$ cat src/rtl/dram_mux_sequencer.sv
// -----------------------------------------------------------------------------
// dram_mux_sequencer
//
// Sequences the 74F257 row/column address multiplexers and the DRAM strobes
// for chip-RAM accesses. Arbitrates between a DMA and a CPU requester
// (round-robin when both ask at once) and inserts periodic CAS-before-RAS
// refresh. Every output is registered: the next-state logic also decodes
// the strobe values for the state being entered, so they change on the same
// edge as the state register.
//
// Ports
//   CLK, RESET          clock; synchronous active-high reset
//   dma_req/addr/we     DMA request (level), address, write enable
//   dma_ack             one-cycle pulse in the last CAS cycle of a DMA access
//   cpu_req/addr/we/ack same as dma_*, for the CPU port
//   row_addr, col_addr  upper / lower address halves to mux I0 / I1 inputs
//   mux_S               mux select: 0 = row (I0), 1 = column (I1)
//   mux_nOE             mux output enable, active low
//   nRAS, nCAS, nWE     DRAM strobes, active low
//   refresh_overrun     sticky: refresh came due while one was still pending
// -----------------------------------------------------------------------------
module dram_mux_sequencer #(
    parameter int ADDR_W         = 18,
    parameter int CAS_CYCLES     = 2,
    parameter int PRE_CYCLES     = 2,
    parameter int REFRESH_PERIOD = 128
) (
    input  logic                CLK,
    input  logic                RESET,
    input  logic                dma_req,
    input  logic [ADDR_W-1:0]   dma_addr,
    input  logic                dma_we,
    output logic                dma_ack,
    input  logic                cpu_req,
    input  logic [ADDR_W-1:0]   cpu_addr,
    input  logic                cpu_we,
    output logic                cpu_ack,
    output logic [ADDR_W/2-1:0] row_addr,
    output logic [ADDR_W/2-1:0] col_addr,
    output logic                mux_S,
    output logic                mux_nOE,
    output logic                nRAS,
    output logic                nCAS,
    output logic                nWE,
    output logic                refresh_overrun
);

    localparam int HALF_W = ADDR_W / 2;
    localparam int PH_MAX = (CAS_CYCLES > PRE_CYCLES) ? CAS_CYCLES : PRE_CYCLES;
    localparam int PH_W   = $clog2(PH_MAX + 1);
    localparam int RT_W   = $clog2(REFRESH_PERIOD);

    localparam logic [PH_W-1:0] CAS_LOAD  = PH_W'(CAS_CYCLES - 1);
    localparam logic [PH_W-1:0] PRE_LOAD  = PH_W'(PRE_CYCLES - 1);
    localparam logic [PH_W-1:0] REF_LOAD  = PH_W'(1);
    localparam logic [RT_W-1:0] RT_RELOAD = RT_W'(REFRESH_PERIOD - 1);

    typedef enum logic [2:0] {
        ST_IDLE, ST_ROW, ST_RAS, ST_SWITCH, ST_CAS, ST_PRE, ST_REF_CAS, ST_REF_RAS
    } state_t;

    typedef enum logic {
        PORT_CPU = 1'b0,
        PORT_DMA = 1'b1
    } port_t;

    state_t          state_q, state_d;
    logic [PH_W-1:0] ph_q, ph_d;        // cycles left in multi-cycle states
    port_t           port_q;            // port owning the current access
    port_t           last_q;            // port of the most recent grant
    logic            we_q;
    logic            pend_q;
    logic [RT_W-1:0] rtmr_q;

    logic            grant, grant_dma, enter_ref, expire;
    logic [ADDR_W-1:0] grant_addr;
    logic            mux_nOE_d, mux_S_d, nRAS_d, nCAS_d, nWE_d, dma_ack_d, cpu_ack_d;

    // A pending refresh always beats a waiting request.
    assign enter_ref  = (state_q == ST_IDLE) && pend_q;
    assign grant      = (state_q == ST_IDLE) && !pend_q && (dma_req || cpu_req);
    // DMA wins a tie unless it also won the previous grant.
    assign grant_dma  = dma_req && (!cpu_req || (last_q == PORT_CPU));
    assign grant_addr = grant_dma ? dma_addr : cpu_addr;
    assign expire     = (rtmr_q == '0);

    // NOTE: every signal written here gets a default first, so no path
    // through the case statement can leave one unassigned and infer a latch.
    always_comb begin
        state_d = state_q;
        ph_d    = ph_q;

        unique case (state_q)
            ST_IDLE: begin
                if (enter_ref)  state_d = ST_REF_CAS;
                else if (grant) state_d = ST_ROW;
            end
            ST_ROW:    state_d = ST_RAS;
            ST_RAS:    state_d = ST_SWITCH;
            ST_SWITCH: begin
                state_d = ST_CAS;
                ph_d    = CAS_LOAD;
            end
            ST_CAS: begin
                if (ph_q == '0) begin
                    state_d = ST_PRE;
                    ph_d    = PRE_LOAD;
                end else begin
                    ph_d = ph_q - PH_W'(1);
                end
            end
            ST_PRE: begin
                if (ph_q == '0) state_d = ST_IDLE;
                else            ph_d    = ph_q - PH_W'(1);
            end
            ST_REF_CAS: begin
                state_d = ST_REF_RAS;
                ph_d    = REF_LOAD;
            end
            ST_REF_RAS: begin
                if (ph_q == '0) begin
                    state_d = ST_PRE;
                    ph_d    = PRE_LOAD;
                end else begin
                    ph_d = ph_q - PH_W'(1);
                end
            end
            default: state_d = ST_IDLE;
        endcase

        // Strobe values for the state being entered; registered below.
        mux_nOE_d = !(state_d inside {ST_ROW, ST_RAS, ST_SWITCH, ST_CAS});
        mux_S_d   =   state_d inside {ST_SWITCH, ST_CAS};
        nRAS_d    = !(state_d inside {ST_RAS, ST_SWITCH, ST_CAS, ST_REF_RAS});
        nCAS_d    = !(state_d inside {ST_CAS, ST_REF_CAS, ST_REF_RAS});
        nWE_d     = !((state_d == ST_CAS) && we_q);
        dma_ack_d = (state_d == ST_CAS) && (ph_d == '0) && (port_q == PORT_DMA);
        cpu_ack_d = (state_d == ST_CAS) && (ph_d == '0) && (port_q == PORT_CPU);
    end

    // NOTE: sequential state uses non-blocking assignments so every register
    // samples pre-edge values, independent of statement order.
    always_ff @(posedge CLK) begin
        if (RESET) begin
            state_q         <= ST_IDLE;
            ph_q            <= '0;
            port_q          <= PORT_CPU;
            last_q          <= PORT_CPU;
            we_q            <= 1'b0;
            pend_q          <= 1'b0;
            rtmr_q          <= RT_RELOAD;
            refresh_overrun <= 1'b0;
            row_addr        <= '0;
            col_addr        <= '0;
            mux_nOE         <= 1'b1;
            mux_S           <= 1'b0;
            nRAS            <= 1'b1;
            nCAS            <= 1'b1;
            nWE             <= 1'b1;
            dma_ack         <= 1'b0;
            cpu_ack         <= 1'b0;
        end else begin
            state_q <= state_d;
            ph_q    <= ph_d;

            if (grant) begin
                row_addr <= grant_addr[ADDR_W-1:HALF_W];
                col_addr <= grant_addr[HALF_W-1:0];
                we_q     <= grant_dma ? dma_we : cpu_we;
                port_q   <= grant_dma ? PORT_DMA : PORT_CPU;
                last_q   <= grant_dma ? PORT_DMA : PORT_CPU;
            end

            // A new expiry outranks the clear from entering refresh, so a
            // refresh due on that same edge is not lost.
            if (expire) begin
                rtmr_q <= RT_RELOAD;
                pend_q <= 1'b1;
                if (pend_q) refresh_overrun <= 1'b1;
            end else begin
                rtmr_q <= rtmr_q - RT_W'(1);
                if (enter_ref) pend_q <= 1'b0;
            end

            mux_nOE <= mux_nOE_d;
            mux_S   <= mux_S_d;
            nRAS    <= nRAS_d;
            nCAS    <= nCAS_d;
            nWE     <= nWE_d;
            dma_ack <= dma_ack_d;
            cpu_ack <= cpu_ack_d;
        end
    end

endmodule

$ cat config.mk
export PLATFORM = asap7
export DESIGN_NAME = dram_mux_sequencer
export DESIGN_NICKNAME = d
export VERILOG_FILES = /design/src/rtl/dram_mux_sequencer.sv
export SDC_FILE = /design/constraint.sdc
export NUM_CORES = 1
export LEC_CHECK = 0
export ABC_AREA = 1
export BUFFER_PORTS_ARGS = -buffer_cell BUFx2_ASAP7_75t_R
export CORE_MARGIN = 1
export CORE_UTILIZATION = 48
export CORNER = BC
export CTS_CLUSTER_DIAMETER = 8
export DETAILED_ROUTE_END_ITERATION = 8
export PLACE_DENSITY = 0.78
export SETUP_SLACK_MARGIN = 20.0
export SLEW_MARGIN = 20
export SYNTH_ARGS = -nofsm -noshare
export SYNTH_HDL_FRONTEND = slang
export SYNTH_SLANG_ARGS = --single-unit
$ cat constraint.sdc
# times in ps, capacitances in fF
create_clock -name CLK -period 160 [get_ports CLK]
set_input_delay 40 -clock CLK [delete_from_list [all_inputs] [get_ports CLK]]
set_output_delay 40 -clock CLK [all_outputs]
set_load 10 [all_outputs]
==> results of run 1 <==
[cell families (layout without fill, tap and decap cells)]
kind of cell,after synthesis,in the layout,synth area share [%]
and+or+nand+nor,55,56,19.0
buffers and inverters,56,152,9.41
DFF,41,41,37.8
xor gates and xnor gates,3,3,1.52
AOI/OAI and AO/OA,95,95,32.2
[final cells by class]
type | instances | area (um2)
multi-input cells | 154 | 17.2
fillers | 322 | 18.7
flip-flops and latches | 41 | 12.0
well taps | 58 | 1.69
clock buffers | 8 | 1.27
inverters | 43 | 2.06
repair buffers | 101 | 10.1
[placed cells by master, fill, tap and decap left out, drive strengths merged]
cell,Yosys,layout
NOR2,14,14
NAND3,2,2
INV,43,43
XOR2,3,3
AO22,1,1
OR2,2,2
AO21,20,20
BUF,13,109
AND3,2,2
OA21,23,23
AND2,11,12
AOI21,22,22
NOR3,2,2
DFFHQN,41,41
OAI21,29,29
NAND2,22,22
[critical path, stage by stage (launching register included)]
cell and delay (ps):
DFFHQNx2 56, NAND2x2 14, NOR2x2 15, BUFx3 16
AND2x4 18, OA21x2 19, OAI21x1 9, AOI21x1 9
[how the worst max path moves through the flow]
stage,depth (start not counted),end,slack [ps],start
after floorplan,8,cpu_ack,-4,state_q[1]
after global placement,7,col_addr[3],-8,dma_req
after detailed placement,6,row_addr[8],-9,state_q[2]
after CTS,7,mux_nOE,-5,state_q[1]
after global routing,7,row_addr[0],-14,state_q[2]
final,7,row_addr[0],-11,state_q[2]
[state kept, by name, indices dropped and copies added, names as in the netlist, 2 cells and up]
register,flops
col_addr,9
rtmr_q,7
ph_q,2
state_q,3
row_addr,9
[what timing repair did]
| item | CTS | global route |
|---|---|---|
| pin swaps | 9 | 9 |
| setup buffers | 7 | 6 |
| setup endpoints to repair | 63 | 65 |
| hold endpoints to repair | 0 | 0 |
| gates resized for setup | 89 | 5 |
| gates cloned | 0 | 1 |
[routing by layer]
metal	vias up	GRT usage [%]	routed length, um
M6	0	0	0
M3	125	15.3	302
M4	37	4.26	69
M1	985	-	-
M5	0	3.38	31
M2	1219	15.5	216
M7	-	0	0
[power breakdown]
part	internal [mW]	switching (mW)	total (mW)	leakage [nW]
Sequential	0.465	0.0300	0.495	6.43
Clock	0.210	0.139	0.349	1.13
Combinational	0.329	0.408	0.737	22.6
[through the flow]
stage          instances  cell area (um2)  util, %  hold WS [ps]  power [mW]
3_5_place_dp         383             39.2     62.2          36.8        1.13
3_3_place_gp         383             39.2     62.2          36.8        1.13
2_1_floorplan        250             31.8        -          35.4        1.02
4_1_cts              398             43.5     69.0          11.5        1.54
6_report             405             44.3     70.4          10.9        1.58
5_1_grt              405             44.3     70.4          9.18        1.62
==> run_results.csv, run 1 <==
group,metric,value,unit
pwr,powerDensity,35700,nW/um2
logic_synthesis,yosysTopAreaCell,"DFFHQNx1",
critical_path,cp-start-kind,"flip-flop",
global_routing,grt-ovfl-total,0,
routing,num_vias,2366,
critical_path,worstPathRequired,190,ps
hold_path,hold_path_depth,3,
placed_design,place_congestion,0.544,
clock_tree,cts-htree-levels,2,
placed_design,dp_slack,-9.20,ps
pwr,p_leak,30.2,nW
pwr,peakVddDrop,9330,uV
clock_tree,clockBufferDepth,2,
logic_synthesis,synthArstFlopShare,0,%
routing,drc,0,
final_layout,area_growth,40.3,%
global_routing,grt_usage,7.84,%
critical_path,cp.arrival,200,ps
critical_path,crit_path_end_kind,"flip-flop",
clock_tree,cts_sinks,41,
logic_synthesis,yosys-top-cells-count,"41 x DFFHQNx1, 39 x INVx1, 29 x OAI21x1",
timing,period_share,107,%
clock_tree,clk_pin_slew_worst_paths,30,ps
floorplanning,start_util,50.2,%
final_layout,diodes,0,
routing,via_per_inst,5.84,
clock_tree,numCtsBuffers,5,
clock_tree,cts_tree,"built",
timing,fmax,5.86,GHz
final_layout,drive_gt1_share,50.1,%
timing,slew_violations,0,
floorplanning,die_height,10.1,um
floorplanning,die_x,10.1,um
hold_path,hp-class,"input port to flip-flop",
floorplanning,core-area,63.0,um2
critical_path,rrSetupSlack,-11,ps
placed_design,port_buffers,67,
routing,drtIter0Drc,44,
placed_design,place_hpwl,465,um
logic_synthesis,synth_area_leaders,"DFFHQNx1 38%, OAI21x1 11%, AOI21x1 8.1%",
clock_tree,root_buffer,"BUFx2",
timing,setup_tns,-103,ps
routing,dr.pass1.iters,4,
floorplanning,die_area,102,um2
timing,worstMarginPinSlew,54.5,ps
hold_path,min-delay-start,"cpu_addr[2]",
floorplanning,num_rows,29,
timing,hold_viol_final,0,
timing,rsz0062_at_grt,"true",
clock_tree,clk_latency,41,ps
logic_synthesis,synth_seq_cells,41,
hold_path,holdPathEnd,"col_addr[2]",
logic_synthesis,yosys.area.top_type_share,37.8,%
global_routing,grt_pass1_wl,1030,um
clock_tree,cts_hold_buf,0,
timing,setup_viol,16,
status,outcome,"complete, but fails checks",
routing,avgRoutedWirePerCell,1.53,um
logic_synthesis,syn_nets,292,
critical_path,worstSetupPathType,"flip-flop to flip-flop",
critical_path,timing.rr.start,"state_q[2]",
timing,worst_slew_margin_rel,83.0,%
critical_path,reg2regPathDepth,7,
routing,ant_nets,0,
critical_path,cp_max_fo,10,
status,violations,"setup timing",
job,drv_cap,0,
global_routing,grt_start_max_net_pins,25,
timing,layout_setup_ws,-10.8,ps
floorplanning,pin_count,68,
logic_synthesis,synth_seq_area_share,37.8,%
logic_synthesis,synth_cell_types,22,
logic_synthesis,synth_ff_type,"DFFHQNx1",
timing,finClkSkew,3.70,ps
global_routing,grt_pass1_vias,2439,
logic_synthesis,synthCells,250,
logic_synthesis,synth.cell_area,31.6,um2
timing,period_needed,171,ps
critical_path,r2r_end,"row_addr[0]",
routing,wl,618,um
logic_synthesis,synth_most_common_cell,"DFFHQNx1",
logic_synthesis,yosysWarnings,1,
final_layout,nNetsFinal,388,
logic_synthesis,avgSynthCellArea,0.126,um2
Note: power is estimated with default switching activity, not from simulation.
==> run 2, diff against run 1 <==
- SETUP_SLACK_MARGIN: 20.0 -> 50.0
==> run_results.csv, run 2 (synthesis gave the netlist of run 1 again) <==
group,metric,value,unit
clock_tree,clk_pin_slew_worst_paths,29,ps
placed_design,dp_slack,-11.4,ps
floorplanning,start_util,50.2,%
placed_design,place_hpwl,461,um
critical_path,worstPathRequired,192,ps
critical_path,cp_slowest_stage_delay,58,ps
routing,drtIter0Drc,22,
final_layout,area_growth,38.4,%
placed_design,port_buffers,67,
status,outcome,"complete, but fails checks",
final_layout,final_area,43.7,um2
routing,num_vias,2343,
global_routing,grt_pass1_vias,2405,
critical_path,critPathTopFamily,"simple AND/OR/NAND/NOR gates",
routing,drc,0,
routing,dr.pass1.iters,4,
routing,wl,609,um
pwr,combinationalPowerShare,50.0,%
pwr,seqPwrFrac,35.1,%
global_routing,busiest_layer,"M2",
timing,period_needed,165,ps
routing,ant_nets,0,
final_layout,reg_top3,"col_addr x9, row_addr x9, rtmr_q x7",
global_routing,groute.layer.m2.usage,16.4,%
critical_path,path_cells,"INVx3, NAND2x2, NAND2x1, OAI21x1, AND2x2, NOR2x1, NAND2x2, NOR2x1",
critical_path,path_buf_inv,1,
critical_path,worstSetupPathType,"flip-flop to flip-flop",
global_routing,grt_start_max_net_pins,21,
critical_path,cp.arrival,197,ps
critical_path,r2r_end,"cpu_ack",
timing,worstMarginPinSlew,56.5,ps
job,drv_cap,0,
routing,avgRoutedWirePerCell,1.51,um
pwr,powerDensity,32500,nW/um2
floorplanning,pin_count,68,
clock_tree,clockBufferDepth,2,
clock_tree,cts-htree-levels,2,
routing,via_per_inst,5.81,
hold_path,hp-class,"input port to flip-flop",
final_layout,diodes,0,
timing,layout_setup_ws,-4.99,ps
timing,worst_slew_margin_rel,82.4,%
final_layout,nNetsFinal,387,
timing,setup_tns,-21.2,ps
floorplanning,die_x,10.1,um
timing,fmax,6.06,GHz
critical_path,cp_slowest_cell,"DFFHQNx2",
timing,slew_violations,0,
critical_path,rrSetupSlack,-5,ps
floorplanning,die_height,10.1,um
timing,period_share,103,%
hold_path,min-delay-start,"cpu_addr[2]",
global_routing,use_m4,3.45,%
placed_design,placedInstanceArea,39.9,um2
pwr,p_int,0.869,mW
final_layout,final_cell_mix,"46 x BUFx2, 38 x DFFHQNx1, 37 x INVx1",
global_routing,grt-ovfl-total,0,
global_routing,grt_pass1_wl,1030,um
placed_design,place_congestion,0.539,
pwr,peakVddDrop,7830,uV
pwr,swShare,38.9,%
critical_path,cp-startpoint,"state_q[0]",
status,violations,"setup timing",
timing,holdWs,12.8,ps
timing,hold_viol_final,0,
floorplanning,die_area,102,um2
timing,rsz0062_at_grt,"true",
global_routing,grt_usage,7.89,%
critical_path,cp_max_fo,5,
floorplanning,core-area,63.0,um2
clock_tree,clk_latency,40,ps
critical_path,timing.rr.start,"state_q[0]",
pwr,p_leak,29.5,nW
timing,finClkSkew,4.76,ps
final_layout,fill_cells,314,
final_layout,mostFrequentLayoutCell,"BUFx2",
critical_path,endpoint,"cpu_ack",
critical_path,reg2regPathDepth,8,
critical_path,cp_num_cells,8,
timing,setup_viol,11,
final_layout,drive_gt1_share,49.6,%
global_routing,grt.m3_usage,14.7,%
clock_tree,cts_tree,"built",
clock_tree,root_buffer,"BUFx2",
clock_tree,numCtsBuffers,5,
clock_tree,cts_sinks,41,
critical_path,crit_path_end_kind,"flip-flop",
pwr,p_sw,0.553,mW
pwr,clockPowerShare,15.0,%
floorplanning,num_rows,29,
critical_path,cp-start-kind,"flip-flop",
[run 2: metrics by stage]
| step | utilization (%) | instances | power [mW] |
|---|---|---|---|
| floorplan | - | 250 | 1.02 |
| finish | 69.4 | 403 | 1.42 |
| detailed placement | 63.3 | 390 | 1.14 |
| global placement | 63.3 | 390 | 1.14 |
| CTS | 68.8 | 401 | 1.42 |
| global route | 69.4 | 403 | 1.46 |
[run 2: cell type report]
| class | instances | area (um2) | area share [%] |
|---|---|---|---|
| Clock buffer | 6 | 0.598 | 1.37 |
| Tap cell | 58 | 1.69 | 3.87 |
| Clock inverter | 1 | 0.0729 | 0.167 |
| Sequential cell | 41 | 12.0 | 27.4 |
| Timing Repair Buffer | 101 | 10.1 | 23.0 |
| Multi-Input combinational cell | 153 | 17.3 | 39.5 |
| Inverter | 43 | 2.00 | 4.57 |
[run 2: routing by layer]
metal | vias to the layer above | routed length (um)
M7 | - | 0
M6 | 0 | 0
M5 | 0 | 45
M4 | 42 | 60
M3 | 120 | 285
M2 | 1200 | 217
M1 | 981 | -
[run 2: power groups by stage]
stage / sequential (mW) / clock (mW) / combinational (mW)
finish: 0.498 / 0.213 / 0.711
detailed placement: 0.514 / 0 / 0.629
floorplan: 0.513 / 0 / 0.506
global placement: 0.514 / 0 / 0.625
CTS: 0.498 / 0.216 / 0.704
global route: 0.501 / 0.225 / 0.736
[run 2: how the worst min path moves through the flow]
stage	slack, ps	endpoint	depth (start not counted)
floorplan	36	rtmr_q[4]	1
global placement	37	rtmr_q[4]	1
detailed placement	38	rtmr_q[4]	1
CTS	12	col_addr[2]	3
global route	11	col_addr[7]	3
finish	13	col_addr[2]	3
[run 2: timing repair]
item	4_1_cts	5_1_grt
hold buffers	0	0
gates resized for setup	87	4
setup buffers	4	2
setup endpoints to repair	67	67
pin swaps	4	5
[run 2: worst register-to-register path, delay by kind of cell (launching register included)]
kind	cells	stage delay (ps)
buffers and inverters	1	16
flip-flops	1	58
AO/OA/AOI/OAI	1	14
AND/OR/NAND/NOR	6	72
==> run 3, diff against run 2 <==
- ABC_AREA: 1 -> default
==> run_results.csv, run 3 <==
group,metric,value,unit
status,outcome,"completed",
timing,period_share,93.8,%
logic_synthesis,syn_nets,281,
final_layout,multiInputGateArea,15.2,um2
critical_path,cp_slowest_cell,"DFFHQNx1",
routing,num_vias,2416,
clock_tree,clockBufferDepth,2,
clock_tree,cts_sinks,41,
floorplanning,start_util,48.8,%
pwr,p_sw,0.562,mW
logic_synthesis,yosys.area.top_type_share,39.7,%
pwr,swShare,37.4,%
floorplanning,num_rows,29,
hold_path,hp-class,"input port to flip-flop",
critical_path,reg2regPathDepth,5,
critical_path,r2r_end,"we_q",
logic_synthesis,synth_seq_cells,41,
critical_path,rrSetupSlack,18,ps
logic_synthesis,synth_ff_type,"DFFHQNx1",
global_routing,grt_usage,8.36,%
critical_path,worstPathRequired,120,ps
pwr,clockPowerShare,12.9,%
logic_synthesis,synth_seq_area_share,39.7,%
clock_tree,root_buffer,"BUFx2",
final_layout,fin_util,69.6,%
floorplanning,die_area,98.4,um2
logic_synthesis,synthArstFlopShare,0,%
routing,dr.pass1.iters,4,
placed_design,dp_slack,6.08,ps
routing,ant_nets,0,
final_layout,fill_cells,327,
floorplanning,die_height,9.92,um
routing,avgRoutedWirePerCell,1.61,um
global_routing,grt_start_max_net_pins,21,
timing,setup_tns,0,ps
final_layout,area_growth,42.8,%
pwr,peakVddDrop,9270,uV
logic_synthesis,synthCells,239,
timing,finClkSkew,3.58,ps
critical_path,cp_slowest_stage_delay,42,ps
logic_synthesis,synth_area_leaders,"DFFHQNx1 40%, OA211x2 16%, AO21x1 12%",
final_layout,mostFrequentLayoutCell,"BUFx2",
timing,layout_setup_ws,9.99,ps
clock_tree,numCtsBuffers,5,
logic_synthesis,synth_most_common_cell,"AO21x1",
final_layout,reg_top3,"col_addr x9, row_addr x9, rtmr_q x7",
timing,fmax,6.67,GHz
placed_design,port_buffers,67,
timing,worstMarginPinSlew,38.9,ps
critical_path,path_buf_inv,2,
global_routing,grt_pass1_vias,2478,
pwr,p_leak,30.0,nW
critical_path,path_cells,"INVx2, BUFx6f",
final_layout,drive_gt1_share,62.3,%
timing,setup_viol,0,
logic_synthesis,avgSynthCellArea,0.126,um2
critical_path,cp-start-kind,"flip-flop",
clock_tree,cts_tree,"built",
clock_tree,cts-htree-levels,2,
final_layout,diodes,0,
final_layout,final_cell_mix,"47 x BUFx2, 43 x AO21x1, 43 x BUFx6f",
routing,drtIter0Drc,67,
global_routing,grt_pass1_wl,1060,um
timing,period_needed,150,ps
logic_synthesis,synth_cell_types,25,
routing,drc,0,
clock_tree,cts_hold_buf,0,
pwr,p_int,0.939,mW
critical_path,crit_path_end_kind,"output pin",
placed_design,place_congestion,0.532,
final_layout,final_cell_count_no_fill,395,
final_layout,nNetsFinal,378,
final_layout,ff_latch_area,12.0,um2
logic_synthesis,yosys-top-cells-count,"43 x AO21x1, 41 x DFFHQNx1, 41 x OA211x2",
pwr,combinationalPowerShare,53.0,%
critical_path,cp.arrival,110,ps
timing,worst_slew_margin_rel,87.8,%
logic_synthesis,synth.cell_area,30.1,um2
critical_path,critPathTopFamily,"flip-flops",
critical_path,worstSetupPathType,"flip-flop to output pin",
floorplanning,pin_count,68,
job,drv_cap,0,
routing,wl,635,um
hold_path,hold_path_depth,2,
timing,slew_violations,0,
timing,rsz0062_at_grt,"true",
placed_design,dp_cells,365,
hold_path,min-delay-start,"RESET",
clock_tree,clk_latency,40,ps
critical_path,timing.rr.start,"state_q[2]",
critical_path,cp_max_fo,2,
routing,via_per_inst,6.12,
timing,hold_viol_final,0,
clock_tree,clk_pin_slew_worst_paths,29,ps
pwr,seqPwrFrac,34.0,%
logic_synthesis,yosysWarnings,1,
critical_path,cp_num_cells,2,
floorplanning,core-area,61.7,um2
global_routing,grt-ovfl-total,0,
hold_path,holdPathEnd,"state_q[2]",
logic_synthesis,yosysTopAreaCell,"DFFHQNx1",
placed_design,place_hpwl,461,um
floorplanning,die_x,9.92,um
pwr,powerDensity,34900,nW/um2
[run 3: power groups by stage]
stage / registers, mW / clock network, mW / logic (mW)
final: 0.511 / 0.194 / 0.796
after global routing: 0.514 / 0.209 / 0.821
after CTS: 0.508 / 0.196 / 0.785
after detailed placement: 0.520 / 0 / 0.624
after global placement: 0.519 / 0 / 0.622
after floorplan: 0.519 / 0 / 0.530
[run 3: repair_timing]
action                     in CTS  in global routing
cloned                          2                  0
gates resized for setup       108                 12
setup buffers                  17                  3
pin swaps                      31                 12
setup endpoints to repair      65                 66
[run 3: layer usage]
metal	up-vias	global-route usage (%)	routed length, um
M7	-	0	0
M6	0	0	0
M5	0	3.24	34
M4	40	3.93	58
M3	125	18.2	326
M2	1239	15.2	216
M1	1012	-	-
[run 3: final cells by class]
| type | count | share of cell area (%) |
|---|---|---|
| clock buffer | 6 | 1.02 |
| timing repair buffer | 111 | 27.2 |
| clock inverter | 2 | 0.407 |
| multi-input combinational | 142 | 35.3 |
| inverter | 35 | 4.27 |
| sequential | 41 | 27.8 |
| tap | 58 | 3.93 |
[run 3: worst max-delay path by stage]
stage	startpoint	to	slack, ps
2_1_floorplan	state_q[1]	col_addr[8]	9
4_1_cts	col_addr[3]	col_addr[3]	9
5_1_grt	row_addr[2]	row_addr[2]	5
6_report	row_addr[2]	row_addr[2]	10
3_5_place_dp	cpu_req	row_addr[3]	6
3_3_place_gp	dma_req	col_addr[6]	8
[run 3: cells by family (layout without fill, tap and decap cells)]
kind of cell / count (synthesis) / count (layout) / share of synthesized area (%)
compound gates: 98 / 98 / 33.7
buf+inv: 56 / 154 / 11.4
flops: 41 / 41 / 39.7
simple gates: 36 / 36 / 10.9
xor+xnor: 8 / 8 / 4.26
[run 3: per-stage QoR]
stage               power [mW]  hold slack (ps)  cell area (um2)
floorplan                 1.05             46.1             30.6
global placement          1.14             46.3             37.2
detailed placement        1.14             46.5             37.2
CTS                       1.49             14.8             42.4
global route              1.54             14.9             43.0
finish                    1.50             16.3             43.0
